`src/rtl/ara_pkg.sv`:
```
// Shared width rules for the VRF SRAM initiator and its response FIFO.
// Latency: n/a (elaboration-time constants and functions only).
// Backpressure: n/a.
package ara_pkg;

  // Word-address width; a single-word memory still gets a 1-bit address.
  function automatic int unsigned addr_width(input int unsigned num_words);
    return (num_words > 1) ? $clog2(num_words) : 1;
  endfunction

  // One enable per ByteWidth-bit lane, a partial top lane included.
  function automatic int unsigned be_width(input int unsigned data_width,
                                           input int unsigned byte_width);
    return (data_width + byte_width - 1) / byte_width;
  endfunction

  // Counter able to hold 0..depth inclusive.
  function automatic int unsigned cnt_width(input int unsigned depth);
    return $clog2(depth + 1);
  endfunction

endpackage

```
`src/rtl/vrf_rsp_fifo.sv`:
```
// Response FIFO: buffers SRAM read data until the consumer pops it.
// Latency: a push is visible on valid_o/rdata_o the cycle after it is written.
// Backpressure: none upstream; the caller guarantees no push when full without a pop.
// Ports: clk_i/rst_i (sync active-high), push_i/wdata_i write side,
//        pop_i read side (ignored when empty), valid_o/rdata_o head entry.
module vrf_rsp_fifo
  import ara_pkg::*;
#(
  parameter int unsigned Depth = 2,
  parameter int unsigned Width = 128
) (
  input  logic             clk_i,
  input  logic             rst_i,
  input  logic             push_i,
  input  logic [Width-1:0] wdata_i,
  input  logic             pop_i,
  output logic             valid_o,
  output logic [Width-1:0] rdata_o
);

  localparam int unsigned PtrWidth = addr_width(Depth);
  localparam int unsigned CntWidth = cnt_width(Depth);
  localparam logic [PtrWidth-1:0] LastPtr = PtrWidth'(Depth - 1);

  logic [Width-1:0]    mem_q [Depth];
  logic [Width-1:0]    mem_d [Depth];
  logic [PtrWidth-1:0] wr_ptr_q, wr_ptr_d;
  logic [PtrWidth-1:0] rd_ptr_q, rd_ptr_d;
  logic [CntWidth-1:0] count_q, count_d;
  logic                do_pop;

  assign valid_o = (count_q != '0);
  assign rdata_o = mem_q[rd_ptr_q];
  assign do_pop  = pop_i && valid_o;

  // When full, push and pop hit the same slot: the head is read this cycle
  // and overwritten at the edge, so both take effect.
  always_comb begin
    mem_d    = mem_q;
    wr_ptr_d = wr_ptr_q;
    rd_ptr_d = rd_ptr_q;
    count_d  = count_q;
    if (push_i) begin
      mem_d[wr_ptr_q] = wdata_i;
      wr_ptr_d = (wr_ptr_q == LastPtr) ? '0 : wr_ptr_q + PtrWidth'(1);
    end
    if (do_pop) begin
      rd_ptr_d = (rd_ptr_q == LastPtr) ? '0 : rd_ptr_q + PtrWidth'(1);
    end
    case ({push_i, do_pop})
      2'b10:   count_d = count_q + CntWidth'(1);
      2'b01:   count_d = count_q - CntWidth'(1);
      default: count_d = count_q;
    endcase
  end

  always_ff @(posedge clk_i) begin
    if (rst_i) begin
      wr_ptr_q <= '0;
      rd_ptr_q <= '0;
      count_q  <= '0;
    end else begin
      wr_ptr_q <= wr_ptr_d;
      rd_ptr_q <= rd_ptr_d;
      count_q  <= count_d;
    end
  end

  // Storage needs no reset; occupancy alone decides what is valid.
  always_ff @(posedge clk_i) begin
    mem_q <= mem_d;
  end

endmodule

```
`src/rtl/vrf_sram_initiator.sv`:
```
// Credit-based initiator driving a single-port SRAM and returning read data in order.
// Latency: read accepted in cycle t is sampled at end of t+Latency, rsp_valid_o from t+Latency+1.
// Backpressure: reads stall when RspDepth are outstanding unless a response pops this cycle; writes never stall.
// Ports: clk_i/rst_i (sync active-high); req_* request channel (valid/ready);
//        rsp_* read response channel (valid/ready); sram_* single-port memory interface.
module vrf_sram_initiator
  import ara_pkg::*;
#(
  parameter int unsigned NumWords  = 1024,
  parameter int unsigned DataWidth = 128,
  parameter int unsigned ByteWidth = 8,
  parameter int unsigned Latency   = 1,  // legal 1..4
  parameter int unsigned RspDepth  = 2,  // must be >= Latency
  localparam int unsigned AddrWidth = addr_width(NumWords),
  localparam int unsigned BeWidth   = be_width(DataWidth, ByteWidth)
) (
  input  logic                 clk_i,
  input  logic                 rst_i,
  input  logic                 req_valid_i,
  output logic                 req_ready_o,
  input  logic                 req_we_i,
  input  logic [AddrWidth-1:0] req_addr_i,
  input  logic [DataWidth-1:0] req_wdata_i,
  input  logic [BeWidth-1:0]   req_be_i,
  output logic                 rsp_valid_o,
  input  logic                 rsp_ready_i,
  output logic [DataWidth-1:0] rsp_rdata_o,
  output logic                 sram_req_o,
  output logic                 sram_we_o,
  output logic [AddrWidth-1:0] sram_addr_o,
  output logic [DataWidth-1:0] sram_wdata_o,
  output logic [BeWidth-1:0]   sram_be_o,
  input  logic [DataWidth-1:0] sram_rdata_i
);

  localparam int unsigned CntWidth = cnt_width(RspDepth);
  localparam logic [CntWidth-1:0] MaxOutstanding = CntWidth'(RspDepth);

  // outstanding = reads in the SRAM pipeline + entries waiting in the FIFO.
  logic [CntWidth-1:0] outstanding_q, outstanding_d;
  logic [Latency-1:0]  tag_q, tag_d;
  logic                fifo_vld;
  logic                rsp_hs;
  logic                read_acc;

  // Outputs are forced low during reset so nothing leaks while state clears.
  assign rsp_valid_o = fifo_vld && !rst_i;
  assign rsp_hs      = rsp_valid_o && rsp_ready_i;

  // A pop in the same cycle frees a credit, so rsp_ready_i reaches
  // req_ready_o combinationally; this keeps a full FIFO streaming.
  assign req_ready_o = !rst_i &&
                       (req_we_i || (outstanding_q < MaxOutstanding) || rsp_hs);
  assign read_acc    = req_valid_i && req_ready_o && !req_we_i;

  // Memory ordering (write-then-read) is left to the SRAM itself.
  assign sram_req_o   = req_valid_i && req_ready_o;
  assign sram_we_o    = req_we_i;
  assign sram_addr_o  = req_addr_i;
  assign sram_wdata_o = req_wdata_i;
  assign sram_be_o    = req_be_i;

  // Tag pipeline mirrors the SRAM read latency; its tail marks the cycle
  // in which sram_rdata_i carries data for an accepted read.
  always_comb begin
    tag_d    = tag_q;
    tag_d[0] = read_acc;
    for (int unsigned i = 1; i < Latency; i++) begin
      tag_d[i] = tag_q[i-1];
    end
  end

  always_comb begin
    case ({read_acc, rsp_hs})
      2'b10:   outstanding_d = outstanding_q + CntWidth'(1);
      2'b01:   outstanding_d = outstanding_q - CntWidth'(1);
      default: outstanding_d = outstanding_q;
    endcase
  end

  // Clearing the tags drops any read still inside the SRAM pipeline.
  always_ff @(posedge clk_i) begin
    if (rst_i) begin
      outstanding_q <= '0;
      tag_q         <= '0;
    end else begin
      outstanding_q <= outstanding_d;
      tag_q         <= tag_d;
    end
  end

  vrf_rsp_fifo #(
    .Depth (RspDepth),
    .Width (DataWidth)
  ) i_rsp_fifo (
    .clk_i   (clk_i),
    .rst_i   (rst_i),
    .push_i  (tag_q[Latency-1]),
    .wdata_i (sram_rdata_i),
    .pop_i   (rsp_hs),
    .valid_o (fifo_vld),
    .rdata_o (rsp_rdata_o)
  );

endmodule
```
`config.mk`:
```
export PLATFORM = asap7
export DESIGN_NAME = vrf_sram_initiator
export DESIGN_NICKNAME = d
export VERILOG_FILES = /design/src/rtl/ara_pkg.sv /design/src/rtl/vrf_rsp_fifo.sv /design/src/rtl/vrf_sram_initiator.sv
export SDC_FILE = /design/constraint.sdc
export NUM_CORES = 1
export LEC_CHECK = 0
export BUFFER_PORTS_ARGS = -buffer_cell BUFx4_ASAP7_75t_R
export CAP_MARGIN = 15
export CORE_MARGIN = 2.5
export CORE_UTILIZATION = 50
export CORNER = BC
export DETAILED_ROUTE_END_ITERATION = 8
export GPL_TIMING_DRIVEN = 0
export PLACE_DENSITY_LB_ADDON = 0.05
export SETUP_SLACK_MARGIN = 30.0
export SLEW_MARGIN = 20
export SYNTH_ARGS = -nofsm -noshare
export SYNTH_HDL_FRONTEND = slang
export SYNTH_HIERARCHICAL = 1
export SYNTH_MINIMUM_KEEP_SIZE = 0
export SYNTH_SLANG_ARGS = --single-unit
```
`constraint.sdc`:
```
# times in ps, capacitances in fF
create_clock -name clk_i -period 205 [get_ports clk_i]
set_input_delay 0 -clock clk_i [delete_from_list [all_inputs] [get_ports clk_i]]
set_output_delay 0 -clock clk_i [all_outputs]
set_load 1 [all_outputs]
```
==> results of run 1 <==
stage by stage:
| step | cells | total power, mW | hold slack, ps | setup TNS [ps] |
|---|---|---|---|---|
| global placement | 1998 | 4.80 | 20.4 | 0 |
| global route | 2749 | 7.11 | 0.852 | -2533 |
| floorplan | 1442 | 4.11 | 0.00606 | 0 |
| detailed placement | 1998 | 4.81 | 20.5 | 0 |
| finish | 2749 | 6.93 | 4.18 | -1441 |
| CTS | 2480 | 6.70 | -56.8 | -1636 |
layer usage:
metal | share of wire | GRT usage | up-vias
M1 | - | - | 6672
M2 | 0.30 | 0.226 | 8921
M3 | 0.46 | 0.230 | 1417
M4 | 0.15 | 0.0814 | 412
M5 | 0.087 | 0.0589 | 2
M6 | 0 | 0 | 0
M7 | 0 | 0 | -
worst register-to-register path, stage delays in order (launching register included):
cell and delay (ps):
DFFHQNx2 47, NAND2x2 16, AND3x1 22, BUFx6f 14
OR2x2 16, OA21x2 17, XNOR2x2 20, AND2x2 14
cells in the mapped netlist (2+ instances only):
cell and instances:
NAND2x1 133, BUFx6f 16, BUFx2 193, AND4x1 2, AO21x2 100, NOR2x1 259
OA21x2 134, BUFx12f 11, BUFx3 20, AND2x2 3, DFFHQNx1 263, AOI21x1 2
AND3x1 4, OR3x1 2, AO21x1 158, INVx1 134
logic make-up (layout without fill, tap and decap cells):
| group | Yosys count | count (layout) | share of synthesized area |
|---|---|---|---|
| compound gates | 395 | 395 | 0.214 |
| buf+inv | 377 | 1546 | 0.153 |
| simple gates | 406 | 406 | 0.201 |
| xor+xnor | 1 | 1 | 0.000902 |
| flops | 263 | 263 | 0.431 |
flip-flops by register name (all words and copies together) (netlist names):
| register | flops |
|---|---|
| i_rsp_fifo/mem_q | 256 |
| i_rsp_fifo/count_q | 2 |
| outstanding_q | 2 |
| i_rsp_fifo/rd_ptr_q | 1 |
| i_rsp_fifo/wr_ptr_q | 1 |
| tag_q | 1 |
where the power goes:
group,total (mW),switching (mW),internal (mW),leakage (nW)
logic,2.40,0.781,1.62,160
registers,2.93,0.357,2.58,42.0
clock network,1.59,0.692,0.900,6.26
total,6.93,1.83,5.10,208
how the worst min path moves through the flow:
stage,startpoint,end
after floorplan,req_valid_i,tag_q
after global placement,req_valid_i,tag_q
after detailed placement,req_valid_i,tag_q
after CTS,sram_rdata_i[103],i_rsp_fifo/mem_q[231]
after global routing,sram_rdata_i[10],i_rsp_fifo/mem_q[138]
final,sram_rdata_i[80],i_rsp_fifo/mem_q[208]
layout by cell type, fill, tap and decap left out, types with 2 or more instances in the layout:
cell type,Yosys,final
OA21x2,134,134
AOI21x1,2,2
INVx1,134,133
BUFx4f,1,17
OR3x1,2,2
NAND2x1,133,60
AO21x1,158,158
BUFx12f,11,37
BUFx3,20,22
NAND2x2,0,73
AND2x2,3,2
BUFx2,193,858
AND2x4,1,2
AND3x1,4,4
BUFx8,0,28
INVx2,1,2
AND4x1,2,2
NOR2x1,259,259
BUFx6f,16,108
AO21x2,100,100
BUFx12,0,3
BUFx4,0,337
DFFHQNx1,263,262
what timing repair did:
action / CTS / global route
pin swaps: 53 / 32
cloned: 10 / 3
resized for setup: 258 / 103
hold buffers: 414 / 260
setup endpoints to repair: 132 / 136
setup buffers: 7 / 6
hold endpoints to repair: 263 / 165
layout make-up:
cell class | count | area share
multi-input cells | 802 | 0.264
inverters | 136 | 0.0202
plain buffers | 241 | 0.0828
well taps | 138 | 0.0136
clock buffers | 51 | 0.0252
flip-flops and latches | 263 | 0.258
repair buffers | 1118 | 0.336
==> impl_results.md, run 1 <==
* Crit path buffers/inverters at 4
* Worst-Skew Late Latency at about 75 ps
* M4 wire length at ~1000 um
* Synthesized Nets at roughly 1,700
* Hold Path Depth at 7
* Multi-input gate area at between 70 and 80 sq um
* Yosys top cell area share at 0.431
* Die Y-Extent at about 24 um
* DP Worst Slack at 10.3 ps
* Critical-path cell list: BUFx6f -> BUFx12f -> BUFx12f -> NAND2x2 -> OA21x2 -> BUFx6f
* Drt total wl at 6740 um
* FF-to-FF path depth at 7
* Initial core utilization at 0.508
* Utilization after layout at 0.848
* F_max at between 4 and 5 GHz
* IO Pins at between 500 and 600
* Syn-to-layout area delta at 67.0%
* Failing checks: setup timing
* WS Path Type: reg2out
* Design Area, Final at 297 sq um
* Gpl congestion at 0.580
* Clk_skew at 5.18 ps
* Register area share after synthesis at 0.431
* Crit path to: rsp_rdata_o[68]
* YS warnings at 33
* Setup slack after layout at -19.2 ps
* CP required at 205 ps
* Mapped Cells at around 1,400
* Clock Path Buffers at 3
* WP data arrival at between 200 and 250 ps
* Worst slew pin tran at just under 50 ps
* Crit Path Max Fanout at 7
* PortBufs at about 420
* Root Driver: BUFx4
* #FFs+latches synth at approximately 260
* Inserted Clock Buffers at 30
* Ys async rst share at 0
* Iteration-0 DRC Markers at between 200 and 250
* Slew HR at 0.846
* Crit path max-delay family: buffers and inverters
* M2 WL at between 2000 and 2500 um
* Layout fillers at between 1,000 and 1,500
* VDD IR-drop max at 8950 uV
* Vias in the first global route at around 15,000
* Reg clk slew, reported paths at roughly 12 ps
* Total leakage power at roughly 210 nW
* Critical path launch point: i_rsp_fifo/rd_ptr_q
* Final setup viols at between 100 and 150
* First-pass GRT wire length at between 8000 and 9000 um
* Row cnt at 69
* RSZ-0062 raised after global routing: true
* Die Footprint at 569 sq um
* Post-route DRC at 0
* Final slew viol count at 0
* Detailed-route wire length per cell at between 2 and 2.5 um
* R2R Path End: i_rsp_fifo/count_q[0]
* Primary FF master, synth: DFFHQNx1
* # nets final at 2,879
* Post-DP HPWL at approximately 4400 um
* Hold Violations, Final at 0
* Ranking of synthesized cells by area: DFFHQNx1, NOR2x1, BUFx2
* GR Util All Layers at 0.121
* Critical Path Start Type: flop
* Yosys cell types at 24
* Die span in x at about 24 um
* Initial DRT Pass Iterations at 4
* Core ar. at 350 sq um
* Syn avg cell area at ~0.12 sq um
* Outcome: finished with violations
* Max_cap viols at 0
* Inserted Diodes at 0
* Cell count along the critical path at 6
* Fin crit share at 1.09
* Largest net degree at the start of global routing at 15
* Crit. End Element: output port
* Register area at ~77 sq um
* RR Startpoint: i_rsp_fifo/count_q[1]
* Critical Path Slowest Stage Cell: DFFHQNx1
* Post-DP Area at around 220 sq um
* Worst min path class: in2reg
* Synth area leader: DFFHQNx1
* ANT nets after route at 0
* CTS sink count at 263
* Post-synthesis cell area at 178 sq um
* Vias at roughly 17,000
* Minimum clock period after layout at 224 ps
* Reg2reg setup slack at between 20 and 30 ps
* CP peak stage delay at ~38 ps
* Via density at about 6.3
* Ratio of cells with drive above 1 in the final layout at 0.662
* CTS tree: built
* PwrDens at between 20,000 and 25,000 nW/um^2
* GR Overflow Total at 0
* H-tree levels at 1
* M3 Wirelength at roughly 3100 um
Power figures use the tool's default switching activity.
==> run 2: changes to the inputs <==
ABC_AREA = 1   (was default)
CTS_CLUSTER_DIAMETER = 20   (was default)
==> impl_results.md, run 2 <==
* Primary FF master, synth: DFFHQNx1
* Commonest non-fill, non-tap cell in the layout: BUFx2
* Mapped Cells at 1,454 (+0.83%)
* Most frequent cells in the layout: BUFx2, BUFx4, DFFHQNx1, AO21x1, NOR2x1
* Adder-Cell Fraction of Synth Area at 0 (unchanged)
* Largest net degree at the start of global routing at 15 (unchanged)
* Post-DP Area at 223 sq um (-0.44%)
* Post-synthesis cell area at 177 sq um (-0.57%)
* Synthesized Nets at 1,741 (+0.69%)
* Setup slack after layout at -23.9 ps (-4.67 ps)
* Crit. End Element: output port
* Detailed-route wire length per cell at 2.45 um (about the same)
* Final setup viols at 128 (+2.4%)
* Gpl congestion at 0.632 (+9.1%)
* Post-synthesis xor/xnor area fraction at 0.00280 (+0.00190)
* Vias at 17,300 (-0.73%)
* First-pass GRT wire length at 8730 um (+0.59%)
* Critical Path Start Type: flop
* Layout fillers at 1,367 (+0.74%)
* Initial core utilization at 0.514 (+0.00603)
* #FFs+latches synth at 263 (unchanged)
* Minimum clock period after layout at 229 ps (+4.67 ps)
* Slew HR at 0.849 (+0.00281)
* Inserted Diodes at 0 (unchanged)
* Row cnt at 68 (-1.4%)
* CTS tree: built
* Post-Layout Cell Count at 2,755 (+0.22%)
* Largest registers: i_rsp_fifo/mem_q: 256 flops, i_rsp_fifo/count_q: 2 flops, outstanding_q: 2 flops
* Die Footprint at 567 sq um (-0.44%)
* Inserted Clock Buffers at 30 (unchanged)
* Compound-cell area share of the yosys netlist at 0.209 (-0.00571)
* Max_cap viols at 0 (unchanged)
* Max reg flops at 256 (unchanged)
* CTS sink count at 263 (unchanged)
* Total leakage power at 187 nW (-10%)
* YS warnings at 33 (unchanged)
* Core ar. at 344 sq um (-1.7%)
* Ratio of cells with drive above 1 in the final layout at 0.602 (-0.0601)
* Ys async rst share at 0 (unchanged)
* Worst slew pin tran at 48.3 ps (-0.899 ps)
* WP data arrival at 229 ps (+5 ps)
* Final slew viol count at 0 (unchanged)
* Register area share after synthesis at 0.434 (+0.00246)
* IO Pins at 573 (unchanged)
* Worst-Skew Late Latency at 75 ps (about the same)
* Root Driver: BUFx4
* GR Overflow Total at 0 (unchanged)
* VDD IR-drop max at 7800 uV (-13%)
* Cells after DPL at 2,008 (+0.50%)
* Post-route DRC at 0 (unchanged)
* Synth cell count leaders: DFFHQNx1, NOR2x1, AO21x1
* Most frequent cell after synthesis: DFFHQNx1
* PortBufs at 418 (unchanged)
* CP required at 205 ps (about the same)
* Reg clk slew, reported paths at 12 ps (about the same)
* Hold Violations, Final at 0 (unchanged)
* Synth area leader: DFFHQNx1
* Simple-gate share of the synthesized area at 0.205 (+0.00452)
* Design Area, Final at 287 sq um (-3.2%)
* PwrDens at 25,000 nW/um^2 (+7.3%)
* Syn avg cell area at 0.122 sq um (-1.4%)
* Outcome: finished with violations
* Die Y-Extent at 23.8 um (-0.22%)
* Clock Path Buffers at 3 (unchanged)
* # nets final at 2,883 (+0.14%)
* Largest family of logic cells by synthesized area: compound AO/OA/AOI/OAI gates
* Worst min path class: in2reg
* Iteration-0 DRC Markers at 231 (+12%)
* Yosys top cell area share at 0.434 (+0.00246)
* Clk_skew at 5.80 ps (+0.615 ps)
* WS Path Type: reg2out
* Drt total wl at 6760 um (+0.31%)
* ANT nets after route at 0 (unchanged)
* Initial DRT Pass Iterations at 4 (unchanged)
* Die span in x at 23.8 um (-0.22%)
* Via density at 6.28 (-0.95%)
* RSZ-0062 raised after global routing: true
* Syn-to-layout area delta at 62.5%
* Biggest register: i_rsp_fifo/mem_q
* Ranking of synthesized cells by area: DFFHQNx1, NOR2x1, AO21x1
* GR Util All Layers at 0.123 (+0.00205)
* Failing checks: setup timing
* H-tree levels at 1 (unchanged)
* Fin crit share at 1.12 (+0.0228)
* F_max at 4.37 GHz (-2.0%)
* Post-DP HPWL at 4460 um (+1.9%)
* Vias in the first global route at 15,000 (-0.93%)
* Crit Path Max Fanout at 10 (+3)
* Yosys cell types at 26 (+8.3%)
* Reg2reg setup slack at 28 ps (about the same)
-- run 2: changes by cell type after synthesis, sizes merged --
| cell | before | now |
|---|---|---|
| AND3 | 4 | 2 |
| AO21 | 258 | 256 |
| AOI21 | 2 | 4 |
| BUF | 241 | 240 |
| INV | 136 | 145 |
| NAND3 | 0 | 6 |
| NOR2 | 260 | 259 |
| OA21 | 134 | 130 |
| OAI21 | 0 | 5 |
| OR3 | 2 | 0 |
| XOR2 | 0 | 2 |
-- run 2: worst paths after layout --
kind	startpoint	endpoint	cells after the start
setup / recovery	i_rsp_fifo/rd_ptr_q	rsp_rdata_o[94]	6
hold / removal	sram_rdata_i[101]	i_rsp_fifo/mem_q[229]	7
setup reg to reg	tag_q	i_rsp_fifo/mem_q[204]	7
hold reg to reg	i_rsp_fifo/mem_q[84]	i_rsp_fifo/mem_q[84]	2
-- run 2: report_power, final --
part	total (mW)	leakage, nW	switching [mW]	internal [mW]
clock	1.55	5.97	0.692	0.856
combinational	2.47	140	0.846	1.63
sequential	3.17	41.0	0.409	2.76
-- run 2: routing by layer --
layer	vias up	GRT usage	wire length, um
M1	6688	-	-
M2	8826	0.221	1990
M3	1376	0.233	3080
M4	405	0.0895	1080
M5	2	0.0649	610
M6	0	0	0
M7	-	0	0
-- run 2: area by class of cell --
class	instances	area [sq um]	share of cell area
Sequential cell	263	76.7	0.267
Inverter	145	6.47	0.0225
Timing Repair Buffer	1110	94.8	0.330
Multi-Input combinational cell	806	75.0	0.261
Clock buffer	55	7.39	0.0257
Buffer	240	22.9	0.0797
Tap cell	136	3.97	0.0138
-- run 2: per-stage QoR --
| stage | utilization | power (mW) | setup WS [ps] | hold WS [ps] | TNS (ps) |
|---|---|---|---|---|---|
| 3_5_place_dp | 0.650 | 5.31 | 21.5 | 17.4 | 0 |
| 4_1_cts | 0.766 | 7.00 | -17.8 | -57.2 | -1859 |
| 6_report | 0.835 | 7.20 | -23.9 | 3.57 | -2076 |
| 2_1_floorplan | - | 4.60 | 33.0 | -5.27 | 0 |
| 5_1_grt | 0.835 | 7.39 | -33.3 | 0.188 | -3438 |
| 3_3_place_gp | 0.650 | 5.29 | 22.3 | 17.3 | 0 |
-- run 2: critical path, stage by stage, from the launching register on --
cell and delay [ps]:
DFFHQNx1 43, INVx3 18, BUFx12f 20, BUFx12f 17
NOR2x1 10, AO21x1 18, BUFx4 19
-- run 2: cell families (layout without fill, tap and decap cells) --
kind of cell,count (synthesis),in the layout
and+or+nand+nor,407,407
AOI/OAI and AO/OA,396,396
buffers and inverters,385,1550
DFF,263,263
xor gates and xnor gates,3,3
-- run 2: timing repair --
| item | in CTS | in global routing |
|---|---|---|
| setup buffers | 6 | 6 |
| pin swaps | 6 | 7 |
| resized for setup | 72 | 90 |
| hold endpoints to repair | 263 | 154 |
| setup endpoints to repair | 167 | 239 |
| cloned | 1 | 9 |
| hold buffers | 415 | 255 |
==> run 3: changes to the inputs <==
BUFFER_PORTS_ARGS = -buffer_cell BUFx2_ASAP7_75t_R   (was -buffer_cell BUFx4_ASAP7_75t_R)
SETUP_SLACK_MARGIN = default   (was 30.0)
==> impl_results.md, run 3 (same netlist as run 2, synthesis figures left out) <==
* Setup Total Neg Slack at -1405 ps (+672 ps)
* Post-route DRC at 0 (unchanged)
* Final slew viol count at 0 (unchanged)
* Flop pwr share at 0.448 (+0.007)
* Hold Violations, Final at 0 (unchanged)
* PwrDens at 24,700 nW/um^2 (-1.2%)
* # nets final at 3,070 (+6.5%)
* Gpl congestion at 0.635 (+0.36%)
* Critical-path cell list: INVx3 -> BUFx4f -> BUFx3 -> AO21x1 -> BUFx2
* Row cnt at 68 (unchanged)
* Post-DP Area at 211 sq um (-5.5%)
* First-pass GRT wire length at 8470 um (-2.9%)
* Largest net degree at the start of global routing at 15 (unchanged)
* RR Startpoint: i_rsp_fifo/count_q[0]
* Crit. End Element: output port
* Failing checks: setup timing
* RSZ-0062 raised after global routing: true
* Drt total wl at 6880 um (+1.8%)
* Worst min path class: in2reg
* Worst-Skew Late Latency at 75 ps (about the same)
* Vias at 18,200 (+5.0%)
* Core ar. at 344 sq um (unchanged)
* Logic gate share of total power at 0.345 (about the same)
* WP data arrival at 224 ps (-5 ps)
* Root Driver: BUFx4
* Reg2reg setup slack at 11 ps (-17 ps)
* Reg clk slew, reported paths at 12 ps (about the same)
* CP required at 205 ps (about the same)
* Syn-to-layout area delta at 61.6%
* Most frequent cells in the layout: BUFx2, DFFHQNx1, AO21x1, NOR2x1, INVx1
* R2R Path End: outstanding_q[1]
* Critical Path Start Type: flop
* WS Path Type: reg2out
* Commonest non-fill, non-tap cell in the layout: BUFx2
* Total leakage power at 178 nW (-4.9%)
* Hold Path Depth at 7 (unchanged)
* Max_cap viols at 0 (unchanged)
* CP peak stage delay at 44 ps (about the same)
* Iteration-0 DRC Markers at 250 (+8.2%)
* Post-DP HPWL at 4390 um (-1.7%)
* Outcome: finished with violations
* Clock Path Buffers at 3 (unchanged)
* F_max at 4.46 GHz (+2.2%)
* Inserted Diodes at 0 (unchanged)
* Largest registers: i_rsp_fifo/mem_q: 256 flops, i_rsp_fifo/count_q: 2 flops, outstanding_q: 2 flops
* Pint at 5.11 mW (-2.7%)
* Utilization after layout at 0.830 (-0.00458)
* Switching power at 1.96 mW (+0.69%)
* Die Footprint at 567 sq um (unchanged)
* Crit Path Max Fanout at 10 (unchanged)
* IO Pins at 573 (unchanged)
* Critical Path Slowest Stage Cell: DFFHQNx1
* Cells after DPL at 2,008 (unchanged)
* Ratio of cells with drive above 1 in the final layout at 0.621 (+0.0188)
* Min-Delay Endpoint: i_rsp_fifo/mem_q[119]
* Worst slew pin tran at 50.4 ps (+2.12 ps)
* PortBufs at 418 (unchanged)
* Hold Path Origin: sram_rdata_i[119]
* Crit path buffers/inverters at 4 (unchanged)
* DP Worst Slack at 5.47 ps (-16.0 ps)
* Fin crit share at 1.09 (-0.0238)
* Crit path max-delay family: buffers and inverters
* Via density at 6.19 (-1.4%)
* Total power at 7.07 mW (-1.8%)
* Final setup viols at 123 (-3.9%)
* Biggest register: i_rsp_fifo/mem_q
* VDD IR-drop max at 8510 uV (+9.1%)
* Slew HR at 0.843 (-0.00661)
* Clock power share at 0.208 (-0.007)
* Inserted Clock Buffers at 30 (unchanged)
* ANT nets after route at 0 (unchanged)
* Post-Layout Cell Count at 2,932 (+6.4%)
* H-tree levels at 1 (unchanged)
* Setup slack after layout at -19.0 ps (+4.89 ps)
* GR Util All Layers at 0.119 (-0.00356)
* GR Overflow Total at 0 (unchanged)
* Layout fillers at 1,457 (+6.6%)
* Design Area, Final at 286 sq um (-0.55%)
* Worst hold slack at 3.03 ps (-0.532 ps)
* Die span in x at 23.8 um (unchanged)
* Detailed-route wire length per cell at 2.35 um (-4.4%)
* FF-to-FF path depth at 9 (+2)
* Minimum clock period after layout at 224 ps (-4.89 ps)
* Sw frac at 0.277 (+0.00676)
* Initial DRT Pass Iterations at 6 (+2)
* Vias in the first global route at 14,800 (-1.3%)
* CTS sink count at 263 (unchanged)
* Clk_skew at 4.84 ps (-0.961 ps)
* Die Y-Extent at 23.8 um (unchanged)
* CTS tree: built
* Max reg flops at 256 (unchanged)
* Initial core utilization at 0.514 (unchanged)
## run 3: changes by cell type in the layout (fill, tap and decap cells not counted), moves of 4 or more
cell / delta
INVx1: +4
INVx2: -4
BUFx4: -391
BUFx4f: -37
NOR2x1: +14
NOR2x2: -14
BUFx2: +607
## run 3: worst register-to-register path, stage delays in order (launching register included)
cell and delay, ps:
DFFHQNx2 48, NAND2x2 22, NAND2x2 10, AOI211x1 20, BUFx2 23, XOR2x1 17
OAI21x1 9, BUFx2 15, AOI21x1 8, BUFx2 15
## run 3: what timing repair did
item / CTS / global route
hold endpoints to repair: 263 / 205
resized for setup: 67 / 39
hold buffers: 414 / 457
pin swaps: 0 / 2
setup buffers: 1 / 3
gates cloned: 1 / 3
setup endpoints to repair: 130 / 129
## run 3: area by class of cell
cell class,instances,area (sq um),area share
multi-input cells,806,74.2,0.260
clock buffers,45,6.60,0.0231
repair buffers,1297,95.1,0.333
well taps,136,3.97,0.0139
inverters,145,6.42,0.0225
flip-flops and latches,263,76.7,0.269
plain buffers,240,22.7,0.0794
## run 3: metal layers
layer,up-vias,wire [um],global-route usage
M4,408,1090,0.0825
M2,9198,1990,0.214
M1,7053,-,-
M5,2,552,0.0663
M3,1494,3250,0.228
M6,0,0,0
M7,-,0,0
## run 3: worst max-delay path by stage
stage | start | cells after the start | end | slack [ps]
2_1_floorplan | i_rsp_fifo/count_q[1] | 8 | i_rsp_fifo/count_q[0] | 19
3_3_place_gp | i_rsp_fifo/count_q[0] | 8 | i_rsp_fifo/count_q[0] | 8
3_5_place_dp | i_rsp_fifo/count_q[1] | 8 | i_rsp_fifo/count_q[0] | 5
4_1_cts | i_rsp_fifo/rd_ptr_q | 6 | rsp_rdata_o[126] | -16
5_1_grt | i_rsp_fifo/rd_ptr_q | 5 | rsp_rdata_o[108] | -27
6_report | i_rsp_fifo/rd_ptr_q | 5 | rsp_rdata_o[108] | -19
## run 3: power by group through the flow
stage	logic, mW	registers (mW)	clock network, mW
floorplan	1.42	3.17	0
global placement	1.89	3.20	0
detailed placement	1.90	3.20	0
CTS	2.18	3.15	1.47
global route	2.54	3.19	1.53
finish	2.44	3.16	1.47
